File: config.mk
export PLATFORM = asap7
export DESIGN_NAME = mux8_rr_arbiter
export DESIGN_NICKNAME = d
export VERILOG_FILES = /design/src/rtl/mux8_rr_arbiter.sv
export SDC_FILE = /design/constraint.sdc
export NUM_CORES = 1
export LEC_CHECK = 0
export ABC_AREA = 1
export BUFFER_PORTS_ARGS = -buffer_cell BUFx4_ASAP7_75t_R
export CORE_UTILIZATION = 60
export CORNER = WC
export CTS_BUF_LIST = BUFx16f_ASAP7_75t_R
export DETAILED_ROUTE_END_ITERATION = 8
export PLACE_DENSITY = 0.83
export SYNTH_ARGS = -nofsm -noshare
export SYNTH_HDL_FRONTEND = slang
export SYNTH_SLANG_ARGS = --single-unit
export TNS_END_PERCENT = 5
File: constraint.sdc
# times in ps, capacitances in fF
create_clock -name clk -period 760 [get_ports clk]
set_input_delay 152 -clock clk [delete_from_list [all_inputs] [get_ports clk]]
set_output_delay 152 -clock clk [all_outputs]
set_load 0.5 [all_outputs]
File: src/rtl/mux8_rr_arbiter.sv
// Round-robin arbiter sharing an 8:1 single-bit mux, with bounded tenure.
// Optional MUX8_ARB_PRIO0_EN: requester 0 wins every IDLE arbitration.
module mux8_rr_arbiter #(
  parameter int MAX_HOLD = 16,
  parameter int CNT_W    = 5
) (
  input  logic       clk,
  input  logic       rst_n,
  input  logic [7:0] req,
  input  logic [7:0] in,
  output logic [7:0] gnt,
  output logic [2:0] sel,
  output logic       q,
  output logic       q_valid,
  output logic       busy
);

  typedef enum logic {IDLE, GRANT} state_t;

  localparam logic [CNT_W-1:0] LIM =
    CNT_W'(MAX_HOLD == 0 ? 0 : MAX_HOLD - 1);

  state_t           state;
  state_t           state_d;
  logic [2:0]       last;
  logic [2:0]       off;
  logic [2:0]       idx;
  logic [2:0]       win;
  logic             found;
  logic [7:0]       rr_req;
  logic [CNT_W-1:0] hold_cnt;
  logic             rel;

  // Search starts just after the last winner so it ends up lowest priority
  always_comb begin
    rr_req = req;
`ifdef MUX8_ARB_PRIO0_EN
    rr_req[0] = 1'b0;
`endif
    off   = last + 3'd1;
    win   = off;
    idx   = '0;
    found = 1'b0;
    for (int i = 0; i < 8; i++) begin
      idx = off + 3'(i);
      if (!found && rr_req[idx]) begin
        win   = idx;
        found = 1'b1;
      end
    end
`ifdef MUX8_ARB_PRIO0_EN
    if (req[0]) win = 3'd0;
`endif
  end

  assign rel = !req[sel] ||
               ((MAX_HOLD != 0) && (hold_cnt == LIM));

  always_ff @(posedge clk or negedge rst_n) begin
    if (!rst_n) state <= IDLE;
    else        state <= state_d;
  end

  always_comb begin
    state_d = state;
    unique case (1'b1)
      state == IDLE:  if (|req) state_d = GRANT;
      state == GRANT: if (rel)  state_d = IDLE;
      default:        state_d = IDLE;
    endcase
  end

  always_comb begin
    busy = (state == GRANT);
  end

  always_ff @(posedge clk or negedge rst_n) begin
    if (!rst_n) begin
      gnt      <= '0;
      sel      <= '0;
      q        <= 1'b0;
      q_valid  <= 1'b0;
      hold_cnt <= '0;
      last     <= 3'd7;
    end else begin
      unique case (1'b1)
        state == IDLE: begin
          if (|req) begin
            gnt      <= 8'd1 << win;
            sel      <= win;
            last     <= win;
            hold_cnt <= '0;
          end
        end
        state == GRANT: begin
          if (rel) begin
            gnt      <= '0;
            q_valid  <= 1'b0;
            hold_cnt <= '0;
          end else begin
            q       <= in[sel];
            q_valid <= 1'b1;
            if (hold_cnt != '1) hold_cnt <= hold_cnt + 1'b1;
          end
        end
        default: begin
          gnt     <= '0;
          q_valid <= 1'b0;
        end
      endcase
    end
  end

endmodule
# ---- Yosys cells after proc, flatten, opt, wreduce, memory -nomap -nowiden
# Cells that the tools add are included.
dict set report classes {
  eq_ne 5
  bitwise_logic 2
  mux 45
  shifts 1
  reduce_logical 21
  n_addsub 9
  n_lt_le_gt_ge 9
}
# cell count
set ops {}
lappend ops {{3-bit by 4-bit less-than comparator with 1-bit output, second input constant} 9}
lappend ops {{1-bit binary-select mux with 3-bit select} 10}
lappend ops {{3-bit 2-to-1 mux} 7}
lappend ops {{1-bit 2-to-1 mux} 19}
lappend ops {{8-bit 2-to-1 mux} 2}
lappend ops {{8-bit case mux with 2 select lines} 1}
lappend ops {{5-bit 2-to-1 mux} 3}
lappend ops {{3-bit adder, second input constant} 4}
lappend ops {{5-bit case mux with 2 select lines} 1}
lappend ops {{1-bit logical NOT} 8}
lappend ops {{2-bit AND reduction} 4}
lappend ops {{8-bit OR reduction} 1}
lappend ops {{1-bit by 3-bit << shifter with 8-bit output, first input constant} 1}
lappend ops {{1-bit logical AND} 7}
lappend ops {{3-bit by 1-bit adder with 3-bit output, second input constant} 2}
lappend ops {{3-bit by 2-bit adder with 3-bit output, second input constant} 2}
lappend ops {{5-bit by 1-bit adder with 5-bit output, second input constant} 1}
lappend ops {{5-bit by 4-bit equality test with 1-bit output, second input constant} 1}
lappend ops {{5-bit inequality test, second input constant} 1}
lappend ops {{2-bit by 1-bit inequality test with 1-bit output, second input constant} 2}
lappend ops {{1-bit case mux with 2 select lines} 2}
lappend ops {{3-bit by 1-bit inequality test with 1-bit output, second input constant} 1}
lappend ops {{1-bit inverter} 2}
lappend ops {{1-bit logical OR} 1}
dict set report totals {
  inputBits 18
  output_inout_bits 14
  wordCells 99
  ff_bits 22
}

# ---- Longest topological paths before layout
# Gate-level depths: netlist of the first run.
dict set report logic_depth {
  word_depth 28
  mapped_depth 17
  ltp_nobuf 16
}

# ---- Worst setup path after synthesis of the first run
# Ideal clock, no wire load.
dict set report synth_timing {
  path_kind {register -> register}
  startpoint {register last[0]}
  endpoint {register gnt[0]}
  t_required_ps 722.3
  arrival_time_ps 582.7
  path_stages_with_launch 15
  setup_slack_ps 139.6
  setup_ps 37.7
  path_buffers 1
  period_less_slack_ps 620.4
  path_cell_list {DFFASRHQNx1 > BUFx12f > XNOR2x2 > OAI21x1 > NAND2x1 > AND2x2 > NOR2x1 > AO21x1 > INVx1 > NAND3x2 > OAI21x1 > INVx1 > AOI21x1 > NAND2x1 > OAI21x1}
}
dict set report synth_via {
  elab_chain_len 28
  word_cells_on_any_way 55
  cone_classes {add/sub: 8; shift: 1; mux: 32; reduce/logical: 14}
}
# element line
set synth_rtl {}
lappend synth_rtl {{from (decl)} 25} ;# logic [2:0] last;
lappend synth_rtl {{from (signal assigned)} 91} ;# last <= win;
lappend synth_rtl {{3-bit by 1-bit adder with 3-bit output *} 40} ;# off = last + 3'd1;
lappend synth_rtl {{parallel branches: the longest is 23 deep, another holds 3-bit by 1-bit adder with 3-bit output} --}
lappend synth_rtl {{3-bit 2-to-1 mux *} 46} ;# if (!found && rr_req[idx]) begin
lappend synth_rtl {{1-bit by 3-bit << shifter with 8-bit output *} 89} ;# gnt <= 8'd1 << win;
lappend synth_rtl {{8-bit 2-to-1 mux *} 88} ;# if (|req) begin
lappend synth_rtl {{8-bit case mux with 2 select lines *} 86} ;# unique case (1'b1)
lappend synth_rtl {{to (signal assigned)} 89}
lappend synth_rtl {{to (decl)} 11} ;# output logic [7:0] gnt,
# Every way passes the cells marked *. The select of a mux whose other input is x is not followed.
# A chain may end at the register's enable or synchronous reset.

# ---- Worst setup path after layout of the first run
dict set report layout_timing {
  startpoint {register last[0]}
  endpoint {register gnt[4]}
}
# Same word-level chain as after synthesis.

==> impl_metrics.env, run 1 <==
export IMPL_status="complete, no violations"
export IMPL_holdWs_ps=85.7
export IMPL_worstReg2RegStart="last[0]"
export IMPL_cts_path_max_buffers=2
export IMPL_drive_above_1_share_pct=24.9
export IMPL_nets=412
export IMPL_hp_start="q"
export IMPL_routed_wl_um=729
export IMPL_crit_chain="BUFx2 > NOR2x1 > NOR2x1 > NAND2x1 > NAND2x1 > AND2x2 > NOR2x1 > AO21x1 > INVx1 > NAND3x2 > NOR2x2 > AOI21x1 > NAND2x1 > OAI21x1"
export IMPL_grt_pass1_wl_um=1240
export IMPL_min_path_type="flop to flop"
export IMPL_hold_end="q"
export IMPL_layout_commonest_cell="NAND2x1"
export IMPL_rrSetupSlack_ps=51
export IMPL_finalHoldViolCount=0
export IMPL_yosys_warnings=1
export IMPL_setup_viol=0
export IMPL_cp_end_kind="flop"
export IMPL_rows=29
export IMPL_path_class="flop to flop"
export IMPL_rsz0062_at_grt="no"
export IMPL_synth_area_sq_um=39.8
export IMPL_coreArea_sq_um=63.4
export IMPL_root_buffer="BUFx16f"
export IMPL_wl_m4_um=62
export IMPL_dr_pass1_iters=2
export IMPL_start_util_pct=62.8
export IMPL_fmax_mhz=1410
export IMPL_route_m3_wl_um=374
export IMPL_overflow=0
export IMPL_syn2layout_area_growth_pct=14.8
export IMPL_viasPerCell=6.50
export IMPL_m2Wirelength_um=279
export IMPL_fin_crit_sh_pct=93.3
export IMPL_cts_setup_buffers=0
export IMPL_avgSynthCellArea_sq_um=0.117
export IMPL_cts_resized=0
export IMPL_layout_cells_non_filler=451
export IMPL_clock_latency_ps=52
export IMPL_critical_path_max_stage_delay_ps=141
export IMPL_clkTransAtPathRegs_ps=17
export IMPL_die_w_um=10.1
export IMPL_die_h_um=10.1
export IMPL_drtAntennaViolNets=0
export IMPL_wl_per_cell_um=1.62
export IMPL_yosysUniqueCellTypes=31
export IMPL_cts_buffers=3
export IMPL_grt_max_degree=23
export IMPL_crit_arrival_ps=726
export IMPL_clock_skew_ps=3.30
export IMPL_critPathTopFamily="simple AND/OR/NAND/NOR gates"
export IMPL_finalCriticalPeriod_ps=709
export IMPL_postSynthCellCount=340
export IMPL_critPathLaunchType="flop"
export IMPL_grt_pass1_vias=2757
export IMPL_final_setup_tns_ps=0
export IMPL_die_area_sq_um=103
export IMPL_ys_seq_area_share_pct=20.9
export IMPL_max_slew_margin_rel_pct=51.4
export IMPL_finish_utilization_pct=72.1
export IMPL_cts_sinks=22
export IMPL_cp_required_ps=777
export IMPL_tightestPinTransition_ps=155
export IMPL_cts_htree_levels=1
export IMPL_num_vias=2930
export IMPL_synth_seq_cells=22
export IMPL_drc=0
export IMPL_reg2reg_to="gnt[4]"
export IMPL_postCtsHoldBufs=0
export IMPL_critPathMaxFanout=9
export IMPL_place_gp_congestion=0.535
export IMPL_hpwl_um=614
export IMPL_finalMaxSlewViolations=0
export IMPL_worstRegToRegCells=14
export IMPL_crit_buf_inv=2
export IMPL_cap_violations=0
export IMPL_numPortBuffers=31
export IMPL_pin_count=32
export IMPL_cts_tree="built"
export IMPL_grt_util_all_layers_pct=9.25
export IMPL_fill_cells=357
export IMPL_initialDrtViolationCount=48
export IMPL_antenna_cells=0
export IMPL_dp_cells=447
export IMPL_holdPathStages=1
export IMPL_cp_slowest_cell="DFFASRHQNx1"
export IMPL_layout_common_cells="50 x NAND2x1, 44 x OAI21x1, 43 x INVx1"
==> per-stage QoR <==
step | worst slack (ps) | cell area, sq um
2_1_floorplan | 140 | 40.8
3_3_place_gp | 53.2 | 44.7
3_5_place_dp | 50.9 | 44.7
4_1_cts | 54.8 | 45.8
5_1_grt | 26.4 | 45.8
6_report | 51.3 | 45.8
==> cells by family after synthesis <==
kind of cell,after synthesis,share of synthesized area (%)
flip-flops,22,20.9
AO/OA/AOI/OAI,113,31.0
XOR/XNOR,6,2.45
other,1,0.110
AND/OR/NAND/NOR,136,35.8
buffers and inverters,62,9.73
==> metal layers <==
metal / up-vias / part of all wire (%) / global-route usage [%]
M7: - / 0 / 0
M6: 0 / 0 / 0
M5: 0 / 1.8 / 1.52
M4: 13 / 8.5 / 2.15
M3: 149 / 51 / 19.3
M2: 1594 / 38 / 21.6
M1: 1174 / - / -
==> flip-flops by register name, summed over array words and instances (netlist names) <==
| register | cells |
|---|---|
| gnt | 8 |
| hold_cnt | 5 |
| last | 3 |
| sel | 3 |
| busy | 1 |
| q | 1 |
| q_valid | 1 |
==> worst max path at each step <==
stage | from | end | slack, ps | cells after the start
2_1_floorplan | last[0] | gnt[0] | 140 | 14
3_3_place_gp | req[4] | gnt[4] | 53 | 16
3_5_place_dp | req[4] | gnt[5] | 51 | 16
4_1_cts | last[0] | gnt[4] | 55 | 15
5_1_grt | last[0] | gnt[4] | 26 | 15
6_report | last[0] | gnt[4] | 51 | 14
==> Yosys cell counts, drive strengths merged <==
cell type  instances  area (sq um)
BUF               11          1.50
NAND3              7          1.52
DFFASRHQN         22          8.34
AND2               9         0.787
AND3               5         0.437
XOR2               4         0.642
NAND2             54          4.96
AO21              21          1.84
XNOR2              2         0.335
AND5               1         0.117
OR2                2         0.175
NOR3               8          1.55
OR3                2         0.175
OA21              16          1.63
OAI21             44          5.13
INV               51          2.38
NOR2              47          4.46
TIEHI              1        0.0437
AOI21             32          3.73
AND4               1         0.102
==> area by class of cell <==
type | instances | area, sq um | area share [%]
clock buffer | 3 | 0.962 | 2.10
clock inverter | 1 | 0.0729 | 0.159
inverter | 51 | 2.38 | 5.19
multi-input combinational | 255 | 27.6 | 60.3
sequential | 22 | 8.34 | 18.2
tap | 58 | 1.69 | 3.70
tie | 22 | 0.962 | 2.10
timing repair buffer | 39 | 3.76 | 8.22
Power of run 1 is not shown: default switching activity piles up to over one toggle a cycle in this logic, so the estimate is an artifact.
==> run 2: changes to the inputs <==
--- a/config.mk
+++ b/config.mk
@@ -7,6 +7,7 @@
 export LEC_CHECK = 0
 export ABC_AREA = 1
 export BUFFER_PORTS_ARGS = -buffer_cell BUFx4_ASAP7_75t_R
+export CORE_MARGIN = 2.5
 export CORE_UTILIZATION = 60
 export CORNER = WC
 export CTS_BUF_LIST = BUFx16f_ASAP7_75t_R
==> run 2 against run 1 <==
First-iteration DRC count increased by 17%; critical endpoint is now gnt[0]; clock skew fell by 0.76 ps; critical path depth is 1 lower; largest cell class unchanged; sequential share of layout area grew 0.11 points.
==> impl_metrics.env, run 2 (synthesis gave the netlist of run 1 again) <==
export IMPL_holdWs_ps=86.0
export IMPL_postCtsHoldBufs=0
export IMPL_finalHoldViolCount=0
export IMPL_path_class="flop to flop"
export IMPL_hold_end="q"
export IMPL_viasPerCell=6.41
export IMPL_top_regs="gnt: 8 flops, hold_cnt: 5 flops"
export IMPL_finalCriticalPeriod_ps=718
export IMPL_final_setup_tns_ps=0
export IMPL_critPathLaunchType="flop"
export IMPL_start_util_pct=62.8
export IMPL_cp_required_ps=777
export IMPL_hpwl_um=662
export IMPL_route_m3_wl_um=387
export IMPL_drive_above_1_share_pct=24.2
export IMPL_clock_latency_ps=51
export IMPL_num_vias=2866
export IMPL_finalMaxSlewViolations=0
export IMPL_hp_start="q"
export IMPL_finish_utilization_pct=71.7
export IMPL_numPortBuffers=31
export IMPL_stdcell_area_sq_um=45.5
export IMPL_top_register="gnt"
export IMPL_crit_start="last[0]"
export IMPL_critical_path_max_stage_delay_ps=129
export IMPL_grt_pass1_wl_um=1290
export IMPL_antenna_cells=0
export IMPL_cap_violations=0
export IMPL_rows=29
export IMPL_cts_buffers=3
export IMPL_reg2reg_to="gnt[0]"
export IMPL_grt_util_all_layers_pct=5.41
export IMPL_crit_arrival_ps=735
export IMPL_clock_skew_ps=2.54
export IMPL_rrSetupSlack_ps=42
export IMPL_place_gp_congestion=0.551
export IMPL_largest_register_ffs=8
export IMPL_drtAntennaViolNets=0
export IMPL_dpl_instance_area_sq_um=44.4
export IMPL_multi_input_area_sq_um=27.6
export IMPL_pin_count=32
export IMPL_die_h_um=13.1
export IMPL_overflow=0
export IMPL_layout_common_cells="50 x NAND2x1, 44 x OAI21x1, 43 x INVx1"
export IMPL_wl_m4_um=58
export IMPL_status="complete, no violations"
export IMPL_cts_path_max_buffers=2
export IMPL_fmax_mhz=1390
export IMPL_critPathMaxFanout=16
export IMPL_setup_viol=0
export IMPL_die_w_um=13.1
export IMPL_drc=0
export IMPL_layout_commonest_cell="NAND2x1"
export IMPL_syn2layout_area_growth_pct=14.1
export IMPL_routed_wl_um=764
export IMPL_dr_pass1_iters=3
export IMPL_wl_per_cell_um=1.71
export IMPL_cp_end_kind="flop"
export IMPL_cts_setup_buffers=0
export IMPL_worstReg2RegStart="last[0]"
export IMPL_grt_max_degree=23
export IMPL_m2Wirelength_um=299
export IMPL_fin_crit_sh_pct=94.4
export IMPL_min_path_type="flop to flop"
export IMPL_cts_tree="built"
export IMPL_tightestPinTransition_ps=125
export IMPL_nets=408
export IMPL_initialDrtViolationCount=56
export IMPL_rsz0062_at_grt="no"
export IMPL_seq_area_sq_um=8.34
export IMPL_max_slew_margin_rel_pct=60.8
export IMPL_coreArea_sq_um=63.4
export IMPL_cts_htree_levels=1
export IMPL_holdPathStages=1
export IMPL_grt_pass1_vias=2719
export IMPL_die_area_sq_um=173
export IMPL_cts_sinks=22
export IMPL_cp_slowest_cell="DFFASRHQNx1"
export IMPL_worstRegToRegCells=13
export IMPL_root_buffer="BUFx16f"
export IMPL_crit_chain="BUFx4f > NOR2x1 > NOR2x1 > NAND2x1 > AOI21x1 > NOR2x2 > NAND3x2 > NOR3x2 > NAND3x2 > NOR2x2 > AOI21x1 > NAND2x1 > OAI21x1"
export IMPL_fill_cells=363
export IMPL_clkTransAtPathRegs_ps=15
==> run 2: worst max path at each step <==
stage / to / slack (ps) / cells past startpoint
6_report: gnt[0] / 42 / 13
5_1_grt: gnt[4] / 13 / 13
4_1_cts: gnt[0] / 36 / 13
3_5_place_dp: gnt[0] / 38 / 13
3_3_place_gp: gnt[4] / 50 / 13
2_1_floorplan: gnt[0] / 140 / 14
==> run 2: cell type report <==
class	count	area share (%)
clock buffers	3	2.12
clock inverters	1	0.128
flip-flops and latches	22	18.3
inverters	51	5.23
tie cells	22	2.12
well taps	58	3.72
multi-input cells	255	60.7
repair buffers	35	7.69
==> run 2: layer usage <==
layer  share of wire (%)  up-vias  track usage, %
M1                     -     1165               -
M7                     0        -               0
M4                   7.6       21            1.31
M6                     0        0               0
M2                    39     1570            12.3
M3                    51      110            11.1
M5                   2.4        0            1.22
==> run 2: stage by stage <==
step           setup slack, ps  std cells
5_1_grt                   12.6        447
3_5_place_dp              38.0        443
6_report                  42.3        447
2_1_floorplan              140        361
4_1_cts                   36.1        447
3_3_place_gp              50.2        443
==> run 2: worst max-delay path: cells and delay by family, from the launching register on <==
kind                   cells  cell delay [ps]
AOI/OAI and AO/OA          3              111
buffers and inverters      1               71
DFF                        1              129
and+or+nand+nor            9              362
==> run 2: repair_timing <==
item | in CTS | in global routing
gates resized for setup | 0 | 1
setup endpoints to repair | 0 | 1
hold endpoints to repair | 0 | 0
Power of run 2 is left out for the same reason.
==> run 3: changes to the inputs <==
--- a/config.mk
+++ b/config.mk
@@ -7,6 +7,7 @@
 export LEC_CHECK = 0
 export ABC_AREA = 1
 export BUFFER_PORTS_ARGS = -buffer_cell BUFx4_ASAP7_75t_R
+export CORE_ASPECT_RATIO = 0.6
 export CORE_MARGIN = 2.5
 export CORE_UTILIZATION = 60
 export CORNER = WC
==> run 3 against run 2 <==
Sequential share of layout area grew 0.17 points; fmax shrank 0.74%; cell area shrank 0.93%.
==> impl_metrics.env, run 3 (synthesis gave the netlist of run 1 again) <==
export IMPL_grt_pass1_vias=2635
export IMPL_fmax_mhz=1380
export IMPL_drc=0
export IMPL_cts_path_max_buffers=2
export IMPL_viasPerCell=6.88
export IMPL_min_path_type="flop to flop"
export IMPL_cp_end_kind="flop"
export IMPL_holdWs_ps=88.8
export IMPL_postCtsHoldBufs=0
export IMPL_dr_pass1_iters=4
export IMPL_drive_above_1_share_pct=24.2
export IMPL_rows=22
export IMPL_grt_util_all_layers_pct=5.66
export IMPL_cts_tree="built"
export IMPL_top_register="gnt"
export IMPL_hold_end="q"
export IMPL_fill_cells=336
export IMPL_setup_slack_ps=36.9
export IMPL_place_gp_congestion=0.562
export IMPL_cts_htree_levels=1
export IMPL_cp_required_ps=777
export IMPL_max_slew_margin_rel_pct=55.2
export IMPL_coreArea_sq_um=62.2
export IMPL_layout_commonest_cell="NAND2x1"
export IMPL_initialDrtViolationCount=53
export IMPL_grt_pass1_wl_um=1320
export IMPL_fin_crit_sh_pct=95.1
export IMPL_rrSetupSlack_ps=37
export IMPL_path_class="flop to flop"
export IMPL_layout_cells_non_filler=433
export IMPL_finalCriticalPeriod_ps=723
export IMPL_status="complete, no violations"
export IMPL_cts_setup_buffers=0
export IMPL_critPathMaxFanout=16
export IMPL_layout_common_cells="50 x NAND2x1, 44 x OAI21x1, 43 x INVx1"
export IMPL_root_buffer="BUFx16f"
export IMPL_routed_wl_um=820
export IMPL_num_vias=2977
export IMPL_cap_violations=0
export IMPL_cts_buffers=3
export IMPL_multi_input_area_sq_um=27.6
export IMPL_clock_latency_ps=52
export IMPL_setup_viol=0
export IMPL_antenna_cells=0
export IMPL_die_h_um=11.3
export IMPL_clkTransAtPathRegs_ps=17
export IMPL_hpwl_um=712
export IMPL_die_w_um=15.5
export IMPL_grt_max_degree=23
export IMPL_cts_sinks=22
export IMPL_syn2layout_area_growth_pct=13.1
export IMPL_wl_per_cell_um=1.89
export IMPL_nets=408
export IMPL_worstRegToRegCells=15
export IMPL_die_area_sq_um=176
export IMPL_reg2reg_to="gnt[0]"
export IMPL_rsz0062_at_grt="no"
export IMPL_finalHoldViolCount=0
export IMPL_holdPathStages=1
export IMPL_seq_area_sq_um=8.34
export IMPL_pin_count=32
export IMPL_worstReg2RegStart="last[0]"
export IMPL_numPortBuffers=31
export IMPL_crit_arrival_ps=740
export IMPL_clock_skew_ps=3.33
export IMPL_finalMaxSlewViolations=0
export IMPL_drtAntennaViolNets=0
export IMPL_dp_cells=429
export IMPL_hp_start="q"
export IMPL_overflow=0
export IMPL_largest_register_ffs=8
export IMPL_start_util_pct=64.0
export IMPL_tightestPinTransition_ps=143
export IMPL_top_regs="gnt: 8 flops, hold_cnt: 5 flops"
export IMPL_critPathLaunchType="flop"
export IMPL_place_ws_ps=41.1
export IMPL_final_setup_tns_ps=0
export IMPL_cts_resized=0
-- run 3: cell count changes in the layout (fill, tap and decap cells not counted) --
cell / delta
BUFx4f: -1
INVx3: +1
INVx2: -1
BUFx3: +1
-- run 3: area by class of cell --
| cell class | count | share of cell area [%] |
|---|---|---|
| Multi-Input combinational cell | 255 | 61.2 |
| Sequential cell | 22 | 18.5 |
| Timing Repair Buffer | 35 | 7.70 |
| Inverter | 51 | 5.28 |
| Tap cell | 44 | 2.85 |
| Clock buffer | 3 | 2.14 |
| Tie cell | 22 | 2.14 |
| Clock inverter | 1 | 0.162 |
-- run 3: per-layer routing --
| metal | wire [um] | vias to the layer above | GRT usage [%] |
|---|---|---|---|
| M1 | - | 1165 | - |
| M5 | 15 | 0 | 0.850 |
| M3 | 340 | 223 | 9.73 |
| M6 | 0 | 0 | 0 |
| M4 | 140 | 12 | 3.11 |
| M2 | 322 | 1577 | 13.9 |
| M7 | 0 | - | 0 |
-- run 3: worst max-delay path, cell delays in order, from the launching register on --
cell and delay, ps:
DFFASRHQNx1 132, BUFx3 76, AND2x2 48, NOR2x1 32
NAND2x1 28, NAND2x1 29, AND2x2 38, NOR2x1 32
AO21x1 50, INVx1 29, NAND3x2 35, OAI21x1 26
INVx1 23, AOI21x1 43, NAND2x1 36, OAI21x1 25
-- run 3: metrics by stage --
step,utilization [%],cell area [sq um]
6_report,72.4,45.1
5_1_grt,72.4,45.1
4_1_cts,72.4,45.1
3_5_place_dp,70.7,44.0
3_3_place_gp,70.7,44.0
2_1_floorplan,-,40.8
-- run 3: worst max path at each step --
| stage | startpoint | slack, ps | to |
|---|---|---|---|
| floorplan | last[0] | 140 | gnt[0] |
| global placement | req[4] | 48 | gnt[4] |
| detailed placement | last[0] | 41 | gnt[0] |
| CTS | last[0] | 40 | gnt[0] |
| global route | last[0] | 11 | gnt[5] |
| finish | last[0] | 37 | gnt[0] |
Power of run 3 is left out for the same reason.
